--- src/rtl/plic_claim_ctrl.sv ---
// plic_claim_ctrl: APB4 master that claims a PLIC interrupt, hands the ID to a hardware handler, then completes it.
// Ports:
//   clk, rst           clock, synchronous active-high reset
//   enable, irq        accept new interrupts, PLIC interrupt request for target 0
//   PSEL..PWDATA       APB4 master request (registered outputs)
//   PRDATA..PSLVERR    APB4 slave response
//   int_valid, int_id  claimed ID offered to the handler
//   int_ready          handler accepts the ID
//   int_done           handler finished (single-cycle pulse)
//   busy               sequence in progress
//   err                sticky APB error flag
//   spurious_cnt       saturating count of claims that returned ID 0
module plic_claim_ctrl #(
    parameter int          PADDR_SIZE   = 32,
    parameter int          PDATA_SIZE   = 32,
    parameter logic [31:0] BASE         = 32'h1000_0000,
    parameter logic [31:0] CLAIM_OFFSET = 32'h0020_0004,
    parameter int          SOURCES_BITS = 4,
    parameter int          HOLDOFF      = 2
) (
    input  logic                    clk,
    input  logic                    rst,
    input  logic                    enable,
    input  logic                    irq,
    output logic                    PSEL,
    output logic                    PENABLE,
    output logic [PADDR_SIZE-1:0]   PADDR,
    output logic                    PWRITE,
    output logic [PDATA_SIZE/8-1:0] PSTRB,
    output logic [PDATA_SIZE-1:0]   PWDATA,
    input  logic [PDATA_SIZE-1:0]   PRDATA,
    input  logic                    PREADY,
    input  logic                    PSLVERR,
    output logic                    int_valid,
    output logic [SOURCES_BITS-1:0] int_id,
    input  logic                    int_ready,
    input  logic                    int_done,
    output logic                    busy,
    output logic                    err,
    output logic [7:0]              spurious_cnt
);
    localparam logic [PADDR_SIZE-1:0] CLAIM_ADDR = PADDR_SIZE'(BASE + CLAIM_OFFSET);
    localparam logic [3:0]            HOLD_INIT  = 4'(HOLDOFF);

    typedef enum logic [2:0] {
        IDLE, RD_SETUP, RD_ACCESS, DISPATCH, SERVICE, WR_SETUP, WR_ACCESS, HOLD
    } state_t;

    state_t                  state_q;
    logic [3:0]              hold_q;
    logic                    psel_q, penable_q, pwrite_q;
    logic [PADDR_SIZE-1:0]   paddr_q;
    logic [PDATA_SIZE/8-1:0] pstrb_q;
    logic [PDATA_SIZE-1:0]   pwdata_q;
    logic                    int_valid_q;
    logic [SOURCES_BITS-1:0] int_id_q;
    logic                    err_q;
    logic [7:0]              spur_q;

    logic [SOURCES_BITS-1:0] rd_id;
    logic                    wr_start;
    logic                    unused_prdata;

    assign rd_id         = PRDATA[SOURCES_BITS-1:0];
    assign unused_prdata = ^PRDATA[PDATA_SIZE-1:SOURCES_BITS];
    // Completion starts either straight from DISPATCH (ready and done together) or from SERVICE.
    assign wr_start = (state_q == DISPATCH && int_ready && int_done) || (state_q == SERVICE && int_done);

    always_ff @(posedge clk) begin
        if (rst) begin
            state_q     <= IDLE;
            hold_q      <= '0;
            psel_q      <= 1'b0;
            penable_q   <= 1'b0;
            pwrite_q    <= 1'b0;
            paddr_q     <= '0;
            pstrb_q     <= '0;
            pwdata_q    <= '0;
            int_valid_q <= 1'b0;
            int_id_q    <= '0;
            err_q       <= 1'b0;
            spur_q      <= '0;
        end else begin
            case (state_q)
                IDLE: if (enable && irq) begin
                    state_q <= RD_SETUP;
                    psel_q  <= 1'b1;
                    paddr_q <= CLAIM_ADDR;
                end
                RD_SETUP: begin
                    state_q   <= RD_ACCESS;
                    penable_q <= 1'b1;
                end
                RD_ACCESS: if (PREADY) begin
                    psel_q    <= 1'b0;
                    penable_q <= 1'b0;
                    paddr_q   <= '0;
                    if (PSLVERR) begin
                        err_q   <= 1'b1;
                        state_q <= IDLE;
                    end else if (rd_id == '0) begin
                        if (spur_q != 8'hFF) spur_q <= spur_q + 8'd1;
                        hold_q  <= HOLD_INIT;
                        state_q <= HOLD;
                    end else begin
                        int_id_q    <= rd_id;
                        int_valid_q <= 1'b1;
                        state_q     <= DISPATCH;
                    end
                end
                DISPATCH: if (int_ready) begin
                    int_valid_q <= 1'b0;
                    state_q     <= SERVICE;
                end
                WR_SETUP: begin
                    state_q   <= WR_ACCESS;
                    penable_q <= 1'b1;
                end
                WR_ACCESS: if (PREADY) begin
                    psel_q    <= 1'b0;
                    penable_q <= 1'b0;
                    pwrite_q  <= 1'b0;
                    paddr_q   <= '0;
                    pstrb_q   <= '0;
                    pwdata_q  <= '0;
                    if (PSLVERR) err_q <= 1'b1;
                    hold_q    <= HOLD_INIT;
                    state_q   <= HOLD;
                end
                HOLD: if (hold_q == '0) state_q <= IDLE;
                      else hold_q <= hold_q - 4'd1;
                default: ;
            endcase
            // Overrides the DISPATCH/SERVICE arms above when the handler reports done.
            if (wr_start) begin
                state_q  <= WR_SETUP;
                psel_q   <= 1'b1;
                pwrite_q <= 1'b1;
                paddr_q  <= CLAIM_ADDR;
                pstrb_q  <= '1;
                pwdata_q <= PDATA_SIZE'(int_id_q);
            end
        end
    end

    assign PSEL         = psel_q;
    assign PENABLE      = penable_q;
    assign PADDR        = paddr_q;
    assign PWRITE       = pwrite_q;
    assign PSTRB        = pstrb_q;
    assign PWDATA       = pwdata_q;
    assign int_valid    = int_valid_q;
    assign int_id       = int_id_q;
    assign busy         = state_q != IDLE;
    assign err          = err_q;
    assign spurious_cnt = spur_q;
endmodule

--- config.mk ---
export PLATFORM = ihp-sg13g2
export DESIGN_NAME = plic_claim_ctrl
export DESIGN_NICKNAME = d
export VERILOG_FILES = /design/src/rtl/plic_claim_ctrl.sv
export SDC_FILE = /design/constraint.sdc
export NUM_CORES = 1
export LEC_CHECK = 0
export BUFFER_PORTS_ARGS = -buffer_cell sg13g2_buf_4
export CAP_MARGIN = 20
export CORE_MARGIN = 20
export CORE_UTILIZATION = 48
export CTS_CLUSTER_DIAMETER = 150
export DETAILED_ROUTE_END_ITERATION = 16
export PLACE_DENSITY = 0.84
export SLEW_MARGIN = 15
export SYNTH_ARGS = -nofsm -noshare
export SYNTH_HDL_FRONTEND = slang
export SYNTH_SLANG_ARGS = --single-unit
export TNS_END_PERCENT = 100
--- constraint.sdc ---
create_clock -name clk -period 2.7 [get_ports clk]
set_input_delay 0.54 -clock clk [delete_from_list [all_inputs] [get_ports clk]]
set_output_delay 0.54 -clock clk [all_outputs]
set_load 0.01 [all_outputs]
==> results.py, run 1 <==
metrics = {
    "floorplan": {
        "placementRows": 20,
        "die_h_um": 120.7,
        "well_tap_count": 0,
        "core_um2": 6060,
        "die_area_um2": 14570,
        "io-pin-count": 126,
        "initial_core_util_pct": 51.62,
        "die_w_um": 120.7,
    },
    "routing": {
        "drtIter0Drc": 118,
        "antenna_left": 0,
        "drtPass1Iterations": 4,
        "drcViolationCount": 0,
        "wl_metal3_mm": 2.912,
        "vias": 1387,
        "vias_per_cell": 4.686,
        "wirelength_mm": 6.420,
        "wl_metal4_um": 56,
        "wl_per_cell_um": 21.69,
        "drt-metal2-wl_mm": 3.451,
    },
    "clock_network": {
        "postCtsResizedCells": 0,
        "clock-root-buffer": "buf_4",
        "postCtsSetupBuffers": 0,
        "htreeDepth": 2,
        "insertion_delay_ns": 0.20,
        "tritoncts": "built",
        "holdBufCountCts": 0,
        "clk_pin_slew_ns": 0.05,
        "cts_buffer_depth": 2,
        "cts_buffers": 5,
        "clock_sinks": 28,
    },
    "placement": {
        "place_ws_ns": 1.145,
        "dp.cells": 291,
        "gp_congestion": 0.5509,
        "hpwlAfterDp_mm": 5.504,
        "port_buffers": 40,
        "place_area_um2": 3827,
    },
    "timing": {
        "fmax_mhz": 743.9,
        "slew_headroom_pct": 90.67,
        "tns_ns": 0,
        "setup_ws_ns": 1.356,
        "maxSlewViolCount": 0,
        "worst_pin_slew_ns": 0.2340,
        "min_period_over_period_pct": 49.79,
        "drv_fanout": 0,
        "hold_slack_ns": 0.2940,
        "setup_viol": 0,
        "finalCriticalPeriod_ns": 1.344,
        "skew_ns": 0.005514,
        "finalHoldViolCount": 0,
        "rsz0062_at_grt": "false",
    },
    "setup_path": {
        "worst_r2r_endpoint": "spurious_cnt[2]$_SDFFE_PP0P_",
        "crit_path_cell_trace": "buf_4, nor4_1, and4_2, and3_2, mux2_1, and2_1",
        "r2r_cells": 6,
        "end_kind": "register",
        "cpMaxStageDelayCell": "and4_2",
        "cp_data_required_time_ns": 2.79,
        "crit_path_max_fanout": 6,
        "arrival_ns": 1.43,
        "worst_r2r_startpoint": "state_q[0]$_SDFFE_PP0P_",
        "max_stage_delay_ns": 0.26,
        "crit_type": "primary input to register",
        "r2r_slack_ns": 1.46,
        "start_kind": "primary input",
    },
    "global_route": {
        "grt_pass1_vias": 1449,
        "overflow": 0,
        "antenna_found_initial": 0,
        "grt_start_max_net_pins": 9,
        "grt_usage_pct": 6.265,
        "grt_pass1_wl_mm": 9.806,
    },
    "pwr": {
        "power_per_cell_area_nw_per_um2": 285.5,
        "leakagePower_nw": 153.5,
        "p_comb_share_pct": 28.8,
        "irDropWorstVdd_uv": 5166,
        "clock_power_share_pct": 13.4,
        "p_int_uw": 825.3,
        "switching_power_uw": 287.9,
        "power_mw": 1.113,
        "seqPwrFrac_pct": 57.7,
        "switching_share_pct": 25.86,
    },
    "finish": {
        "instances_no_fill": 296,
        "drive_gt1_share_pct": 16.89,
        "antenna_cells": 0,
        "design_area_um2": 3899,
        "areaGrowthSynthToFinish_pct": 24.65,
        "final_core_util_pct": 64.34,
        "nNetsFinal": 338,
    },
    "yosys": {
        "synth_top_cells_by_area": "dfrbpq_1, buf_1, a21oi_1",
        "yosysTopAreaCellShare_pct": 43.85,
        "ys_ff_latch": 28,
        "netlist_instances": 232,
        "postSynthAreaPerCell_um2": 13.48,
        "syn_area_um2": 3128,
        "yosysSeqAreaShare_pct": 43.85,
        "yosysWarnings": 1,
        "ys_types": 31,
        "yosysTopAreaCell": "dfrbpq_1",
    },
    "worst_hold_path": {
        "hp-class": "register to register",
        "whs_path_depth": 1,
        "hold_start": "hold_q[3]$_SDFFE_PP0P_",
        "holdPathEnd": "hold_q[3]$_SDFFE_PP0P_",
    },
    "run_status": {
        "status": "complete, no violations",
    },
    "job": {
        "maxCapViolCount": 0,
    },
}
## layer usage
| layer | GRT usage (%) | vias up | share of wire (%) |
|---|---|---|---|
| Metal1 | - | 782 | - |
| Metal2 | 16.09 | 586 | 54 |
| Metal3 | 9.757 | 19 | 45 |
| Metal4 | 0 | 0 | 0.87 |
| Metal5 | 0 | - | 0 |
## area by class of cell
| class | count | area, um2 |
|---|---|---|
| clock buffers | 5 | 72.58 |
| fillers | 324 | 2161 |
| inverters | 8 | 43.55 |
| multi-input cells | 123 | 1163 |
| flip-flops and latches | 28 | 1372 |
| tie cells | 85 | 616.9 |
| repair buffers | 47 | 631.4 |
## registers in the layout, indices dropped and copies added, names as in the netlist
signal        cells
PADDR             1
err               1
PWDATA            4
int_id            4
PENABLE           1
spurious_cnt      8
hold_q            4
PSTRB             1
state_q           3
int_valid         1
## logic make-up (layout without fill, tap and decap cells)
kind of cell           count (synthesis)  after routing  share of synthesized area [%]
buffers and inverters                 79             60                          18.50
AND/OR/NAND/NOR                       81             81                          23.84
XOR/XNOR                               2              2                         0.9281
multiplexers                           1              1                         0.5801
AO/OA/AOI/OAI                         39             39                          11.83
other                                  2             85                         0.4641
flip-flops                            28             28                          43.85
## worst max-delay path: cells and delay by family
kind | cells | cell delay (ns)
buf+inv | 1 | 0.06
simple gates | 4 | 0.66
mux | 1 | 0.17
## cell usage in the layout, fill, tap and decap left out
cell and count:
a21oi_1 24, a221oi_1 2, a22oi_1 3, and2_1 6, and3_1 2, and3_2 1, and4_1 3, and4_2 1
buf_1 7, buf_4 45, dfrbpq_1 28, inv_1 8, mux2_1 1, nand2_1 17, nand2b_1 7, nand3_1 8
nand3b_1 1, nand4_1 3, nor2_1 14, nor2b_1 2, nor2b_2 2, nor3_1 7, nor4_1 2, o21ai_1 10
or2_1 2, or2_2 1, or4_1 2, tiehi 28, tielo 57, xor2_1 2
## power groups by stage
stage                     Combinational (mW)  Clock [mW]  Sequential (mW)
after floorplan                        0.232           0            0.644
after detailed placement               0.316           0            0.651
final                                  0.321       0.149            0.643
after global placement                 0.311           0            0.650
after CTS                              0.317       0.157            0.643
after global routing                   0.358       0.171            0.647
## synthesized netlist by cell type, drive strengths merged
cell type  instances
and2               6
dfrbpq            28
buf               71
nand2b             7
inv                8
nand3b             1
o21ai             10
tielo              1
and3               3
nand4              3
nand3              8
nor4               2
nor2b              4
a221oi             2
or2                3
a21oi             24
tiehi              1
a22oi              3
nor3               7
xor2               2
nor2              14
mux2               1
and4               4
or4                2
nand2             17
## worst max-delay path by stage
stage	start	depth (start not counted)	to	slack (ns)
after global routing	state_q[0]$_SDFFE_PP0P_	3	busy	1.29
after global placement	PRDATA[3]	6	spurious_cnt[2]$_SDFFE_PP0P_	1.13
after detailed placement	PRDATA[3]	6	spurious_cnt[2]$_SDFFE_PP0P_	1.14
after CTS	state_q[0]$_SDFFE_PP0P_	3	busy	1.33
after floorplan	PRDATA[3]	5	spurious_cnt[2]$_SDFFE_PP0P_	1.30
final	PRDATA[3]	6	spurious_cnt[2]$_SDFFE_PP0P_	1.36
Note: power is estimated with default switching activity, not from simulation.
==> run 2, diff against run 1 <==
CORE_UTILIZATION = 45   (was 48)
PLACE_DENSITY = 0.8   (was 0.84)
clock period = 1.4 ns   (was 2.7 ns; I/O delays follow)
==> run 2 against run 1 <==
Final area is 0.33% higher. Via count is 2.5% higher. Clock skew hardly changed. Hold slack worse by 0.051 ns. Sequential share of layout area is 0.11 points lower. Cell count is 0.34% higher. Non-clock buffer count is 1 higher. Power is 95% higher. Core utilization is 5.0 points lower. Highest routed layer unchanged.
==> results.py, run 2 (synthesis gave the netlist of run 1 again) <==
metrics = {
    "run_status": {
        "status": "complete, no violations",
    },
    "clock_network": {
        "htreeDepth": 2,
        "holdBufCountCts": 0,
        "clock-root-buffer": "buf_4",
        "postCtsResizedCells": 0,
        "tritoncts": "built",
        "cts_buffer_depth": 2,
        "insertion_delay_ns": 0.20,
        "clock_sinks": 28,
        "clk_pin_slew_ns": 0.05,
        "postCtsSetupBuffers": 0,
        "cts_buffers": 5,
    },
    "job": {
        "maxCapViolCount": 0,
    },
    "routing": {
        "drcViolationCount": 0,
        "drtIter0Drc": 95,
        "vias": 1422,
        "wl_per_cell_um": 22.43,
        "antenna_left": 0,
        "vias_per_cell": 4.788,
        "wirelength_mm": 6.662,
        "drtPass1Iterations": 4,
    },
    "finish": {
        "final_cell_mix": "tielo, buf_4, dfrbpq_1, tiehi, a21oi_1",
        "drive_gt1_share_pct": 17.85,
        "areaGrowthSynthToFinish_pct": 25.06,
        "largest_reg_flops": 8,
        "antenna_cells": 0,
        "final_common_cell": "tielo",
        "design_area_um2": 3912,
        "nNetsFinal": 339,
        "fill_cells": 365,
    },
    "pwr": {
        "power_per_cell_area_nw_per_um2": 554.1,
        "irDropWorstVdd_uv": 3473,
        "seqPwrFrac_pct": 57.5,
        "p_int_mw": 1.595,
        "power_mw": 2.168,
        "switching_power_uw": 572.0,
        "p_comb_share_pct": 28.7,
        "clock_power_share_pct": 13.7,
        "switching_share_pct": 26.39,
        "leakagePower_nw": 186.3,
    },
    "timing": {
        "tns_ns": 0,
        "slew_headroom_pct": 90.71,
        "setup_viol": 0,
        "worst_pin_slew_ns": 0.2330,
        "finalCriticalPeriod_ns": 1.201,
        "hold_slack_ns": 0.2435,
        "drv_fanout": 0,
        "skew_ns": 0.006010,
        "maxSlewViolCount": 0,
        "min_period_over_period_pct": 85.77,
        "finalHoldViolCount": 0,
        "rsz0062_at_grt": "false",
        "fmax_mhz": 832.8,
        "setup_ws_ns": 0.1993,
    },
    "global_route": {
        "antenna_found_initial": 0,
        "grt_usage_pct": 6.064,
        "grt_pass1_vias": 1413,
        "overflow": 0,
        "grt_pass1_wl_mm": 9.914,
        "grt_start_max_net_pins": 9,
    },
    "floorplan": {
        "initial_core_util_pct": 47.45,
        "die_area_um2": 15220,
        "io-pin-count": 126,
        "die_w_um": 123.4,
        "core_um2": 6592,
        "well_tap_count": 0,
        "die_h_um": 123.4,
        "placementRows": 21,
    },
    "setup_path": {
        "r2r_slack_ns": 0.21,
        "crit_path_max_fanout": 8,
        "startpoint": "state_q[2]$_SDFFE_PP0P_",
        "crit_path_cell_trace": "buf_1, nor3_1, inv_1, buf_4",
        "cp_data_required_time_ns": 1.12,
        "worst_r2r_endpoint": "state_q[0]$_SDFFE_PP0P_",
        "crit_type": "register to primary output",
        "arrival_ns": 0.92,
        "cpMaxStageDelayCell": "dfrbpq_1",
        "worst_r2r_startpoint": "state_q[0]$_SDFFE_PP0P_",
        "end_kind": "primary output",
        "r2r_cells": 6,
        "max_stage_delay_ns": 0.21,
        "start_kind": "register",
    },
    "placement": {
        "place_area_um2": 3839,
        "port_buffers": 40,
        "hpwlAfterDp_mm": 5.594,
        "place_ws_ns": 0.06372,
        "gp_congestion": 0.5450,
    },
    "worst_hold_path": {
        "hold_start": "rst",
        "holdPathEnd": "spurious_cnt[4]$_SDFFE_PP0P_",
        "whs_path_depth": 2,
        "hp-class": "primary input to register",
    },
}
==> run 2: final cells by class <==
cell class | count | area [um2] | share of cell area (%)
tie cells | 85 | 616.9 | 15.77
flip-flops and latches | 28 | 1372 | 35.06
repair buffers | 48 | 644.1 | 16.47
clock buffers | 5 | 72.58 | 1.855
inverters | 8 | 43.55 | 1.113
multi-input cells | 123 | 1163 | 29.73
==> run 2: worst max-delay path by stage <==
stage / cells after the start / end / slack (ns)
2_1_floorplan: 5 / spurious_cnt[2]$_SDFFE_PP0P_ / 0.26
3_3_place_gp: 6 / spurious_cnt[2]$_SDFFE_PP0P_ / 0.09
3_5_place_dp: 6 / spurious_cnt[2]$_SDFFE_PP0P_ / 0.06
4_1_cts: 4 / busy / 0.21
5_1_grt: 6 / state_q[0]$_SDFFE_PP0P_ / 0.09
6_report: 4 / busy / 0.20
==> run 2: power groups by stage <==
stage | clock [mW] | combinational [mW] | sequential (mW)
finish | 0.297 | 0.623 | 1.25
global route | 0.343 | 0.688 | 1.25
CTS | 0.309 | 0.608 | 1.25
detailed placement | 0 | 0.602 | 1.26
global placement | 0 | 0.596 | 1.26
floorplan | 0 | 0.448 | 1.24
==> run 2: layer usage <==
layer	up-vias	track usage [%]	part of all wire (%)	routed length [um]
Metal5	-	0	0	0
Metal4	0	0	0.69	46
Metal3	12	9.586	44	2918
Metal2	628	15.38	55	3697
Metal1	782	-	-	-
==> run 2: worst max-delay path: cells and delay by family (launching register included) <==
family                 cells  cell delay (ns)
buffers and inverters      3             0.30
and+or+nand+nor            1             0.20
DFF                        1             0.21
==> run 2: stage by stage <==
step                      util (%)  instances
final                        59.34        297
after global routing         59.34        297
after CTS                    59.34        297
after detailed placement     58.24        292
after global placement       58.24        292
after floorplan                  -        315
==> run 3, diff against run 2 <==
ABC_AREA = 1   (was unset)
PLACE_DENSITY = 0.79   (was 0.8)
==> run 3 against run 2 <==
Clock skew fell by 0.0036 ns. Combinational power fell by 2%. Maximum frequency barely moved. Largest power group unchanged. Critical path depth rose by 4. Final area rose by 4.4%. Sequential share of layout area fell by 1.5 points. Cell count rose by 10%. Via count rose by 5.3%.
==> results.py, run 3 <==
metrics = {
    "run_status": {
        "status": "complete, no violations",
    },
    "global_route": {
        "gr-max-usage-layer": "Metal2",
        "grtUsagemetal2_pct": 17.46,
        "metal3_usage_pct": 9.140,
        "grt_start_max_net_pins": 9,
        "grt_pass1_vias": 1617,
        "gr-usage-metal4_pct": 0,
        "grt_usage_pct": 6.385,
        "grt_pass1_wl_mm": 11.05,
        "antenna_found_initial": 0,
        "overflow": 0,
    },
    "floorplan": {
        "well_tap_count": 0,
        "die_h_um": 125.2,
        "initial_core_util_pct": 48.40,
        "placementRows": 21,
        "io-pin-count": 126,
        "core_um2": 6744,
        "die_area_um2": 15670,
        "die_w_um": 125.2,
    },
    "finish": {
        "final_common_cell": "tielo",
        "final_cell_mix": "tielo, buf_4, nand2_1, dfrbpq_1, tiehi",
        "largest_reg_flops": 8,
        "areaGrowthSynthToFinish_pct": 25.12,
        "drive_gt1_share_pct": 17.07,
        "nNetsFinal": 370,
        "antenna_cells": 0,
    },
    "routing": {
        "vias_per_cell": 4.564,
        "drtPass1Iterations": 4,
        "drcViolationCount": 0,
        "vias": 1497,
        "wl_per_cell_um": 21.59,
        "antenna_left": 0,
        "drtIter0Drc": 75,
        "wirelength_mm": 7.083,
    },
    "setup_path": {
        "arrival_ns": 1.28,
        "worst_r2r_endpoint": "spurious_cnt[0]$_SDFFE_PP0P_",
        "start_kind": "register",
        "crit_path_max_fanout": 7,
        "cp_data_required_time_ns": 1.48,
        "r2r_cells": 8,
        "end_kind": "register",
        "r2r_slack_ns": 0.20,
        "endpoint": "spurious_cnt[0]$_SDFFE_PP0P_",
        "worst_r2r_startpoint": "state_q[2]$_SDFFE_PP0P_",
        "startpoint": "state_q[2]$_SDFFE_PP0P_",
        "crit_type": "register to register",
    },
    "worst_hold_path": {
        "hp-class": "primary input to register",
    },
    "timing": {
        "finalHoldViolCount": 0,
        "drv_fanout": 0,
        "skew_ns": 0.002405,
        "tns_ns": 0,
        "worst_pin_slew_ns": 0.2019,
        "slew_headroom_pct": 91.95,
        "fmax_mhz": 832.9,
        "rsz0062_at_grt": "false",
        "min_period_over_period_pct": 85.76,
        "setup_viol": 0,
        "maxSlewViolCount": 0,
        "finalCriticalPeriod_ns": 1.201,
    },
    "placement": {
        "port_buffers": 40,
        "hpwlAfterDp_mm": 6.095,
        "gp_congestion": 0.5292,
    },
    "clock_network": {
        "clk_pin_slew_ns": 0.05,
        "cts_buffers": 5,
        "tritoncts": "built",
        "cts_buffer_depth": 2,
        "clock-root-buffer": "buf_4",
        "holdBufCountCts": 0,
        "postCtsResizedCells": 0,
        "clock_sinks": 28,
        "postCtsSetupBuffers": 0,
        "htreeDepth": 2,
        "insertion_delay_ns": 0.20,
    },
    "pwr": {
        "switching_power_uw": 583.1,
        "power_per_cell_area_nw_per_um2": 535.0,
        "p_comb_share_pct": 27.9,
        "p_int_mw": 1.602,
        "irDropWorstVdd_uv": 3408,
        "clock_power_share_pct": 13.7,
        "power_mw": 2.185,
        "leakagePower_nw": 179.7,
        "seqPwrFrac_pct": 58.4,
        "switching_share_pct": 26.69,
    },
    "yosys": {
        "syn_area_um2": 3264,
        "postSynthAreaPerCell_um2": 12.60,
        "yosysSeqAreaShare_pct": 42.02,
        "yosysTopAreaCell": "dfrbpq_1",
        "yosysWarnings": 1,
        "netlist_instances": 259,
        "synth_flop_cell": "dfrbpq_1",
        "ys_ff_latch": 28,
        "yosysTopAreaCellShare_pct": 42.02,
        "synth_top_cells_by_area": "dfrbpq_1, buf_1, nand2_1",
        "synth_commonest_cells": "buf_1, nand2_1, dfrbpq_1",
        "ys_types": 27,
        "synth_most_common_cell": "buf_1",
    },
    "job": {
        "maxCapViolCount": 0,
    },
}
[run 3: cell types whose count changed after synthesis, moves of 3 or more]
| cell | previous run | this run |
|---|---|---|
| and2_1 | 6 | 1 |
| and4_1 | 3 | 0 |
| inv_1 | 8 | 20 |
| nand2_1 | 17 | 33 |
| nand2_2 | 0 | 4 |
| nand2b_1 | 7 | 4 |
| nand3_1 | 8 | 23 |
| nor2_1 | 14 | 19 |
| nor3_1 | 7 | 2 |
| nor3_2 | 0 | 3 |
| xnor2_1 | 0 | 4 |
[run 3: cell type report]
class	instances	area, um2
fill	404	2660
sequential	28	1372
multi-input combinational	140	1257
timing repair buffer	48	638.7
tie	85	616.9
inverter	22	127.0
clock buffer	5	72.58
[run 3: worst min path at each step]
stage | from | to | slack [ns] | cells past startpoint
floorplan | hold_q[3]$_SDFFE_PP0P_ | hold_q[3]$_SDFFE_PP0P_ | 0.26 | 2
global placement | hold_q[3]$_SDFFE_PP0P_ | hold_q[3]$_SDFFE_PP0P_ | 0.27 | 2
detailed placement | hold_q[3]$_SDFFE_PP0P_ | hold_q[3]$_SDFFE_PP0P_ | 0.28 | 2
CTS | rst | PENABLE$_SDFFE_PP0P_ | 0.21 | 2
global route | rst | PENABLE$_SDFFE_PP0P_ | 0.21 | 2
finish | rst | PENABLE$_SDFFE_PP0P_ | 0.22 | 2
[run 3: critical path, stage by stage, from the launching register on]
cell and delay, ns:
dfrbpq_1 0.25, buf_1 0.14, nor2_2 0.10, nand2_2 0.08
nor3_2 0.18, nand2_2 0.15, nand2_1 0.08, nor2_1 0.04
nor2_1 0.06
[run 3: stage by stage]
step | cells | utilization [%] | worst slack, ns | instance area [um2] | hold WS [ns]
CTS | 328 | 60.56 | 0.1961 | 4084 | 0.2135
global route | 328 | 60.56 | 0.04133 | 4084 | 0.2110
global placement | 323 | 59.48 | 0.1819 | 4012 | 0.2747
floorplan | 342 | - | 0.3512 | 3866 | 0.2579
finish | 328 | 60.56 | 0.1994 | 4084 | 0.2202
detailed placement | 323 | 59.48 | 0.1610 | 4012 | 0.2801
[run 3: power groups by stage]
stage	sequential [mW]	clock [mW]	combinational, mW
after global placement	1.29	0	0.588
after CTS	1.28	0.311	0.603
after global routing	1.29	0.341	0.679
final	1.28	0.300	0.609
after detailed placement	1.29	0	0.600
after floorplan	1.28	0	0.420
[run 3: layer usage]
layer / wire length [um] / part of all wire (%)
Metal2: 4148 / 59
Metal4: 86 / 1.2
Metal3: 2848 / 40
Metal5: 0 / 0
[run 3: cells by family after synthesis]
logic type,synth area share [%]
simple gates,25.35
flops,42.02
compound gates,10.50
xor+xnor,2.668
buf+inv,19.01
other cells,0.4447
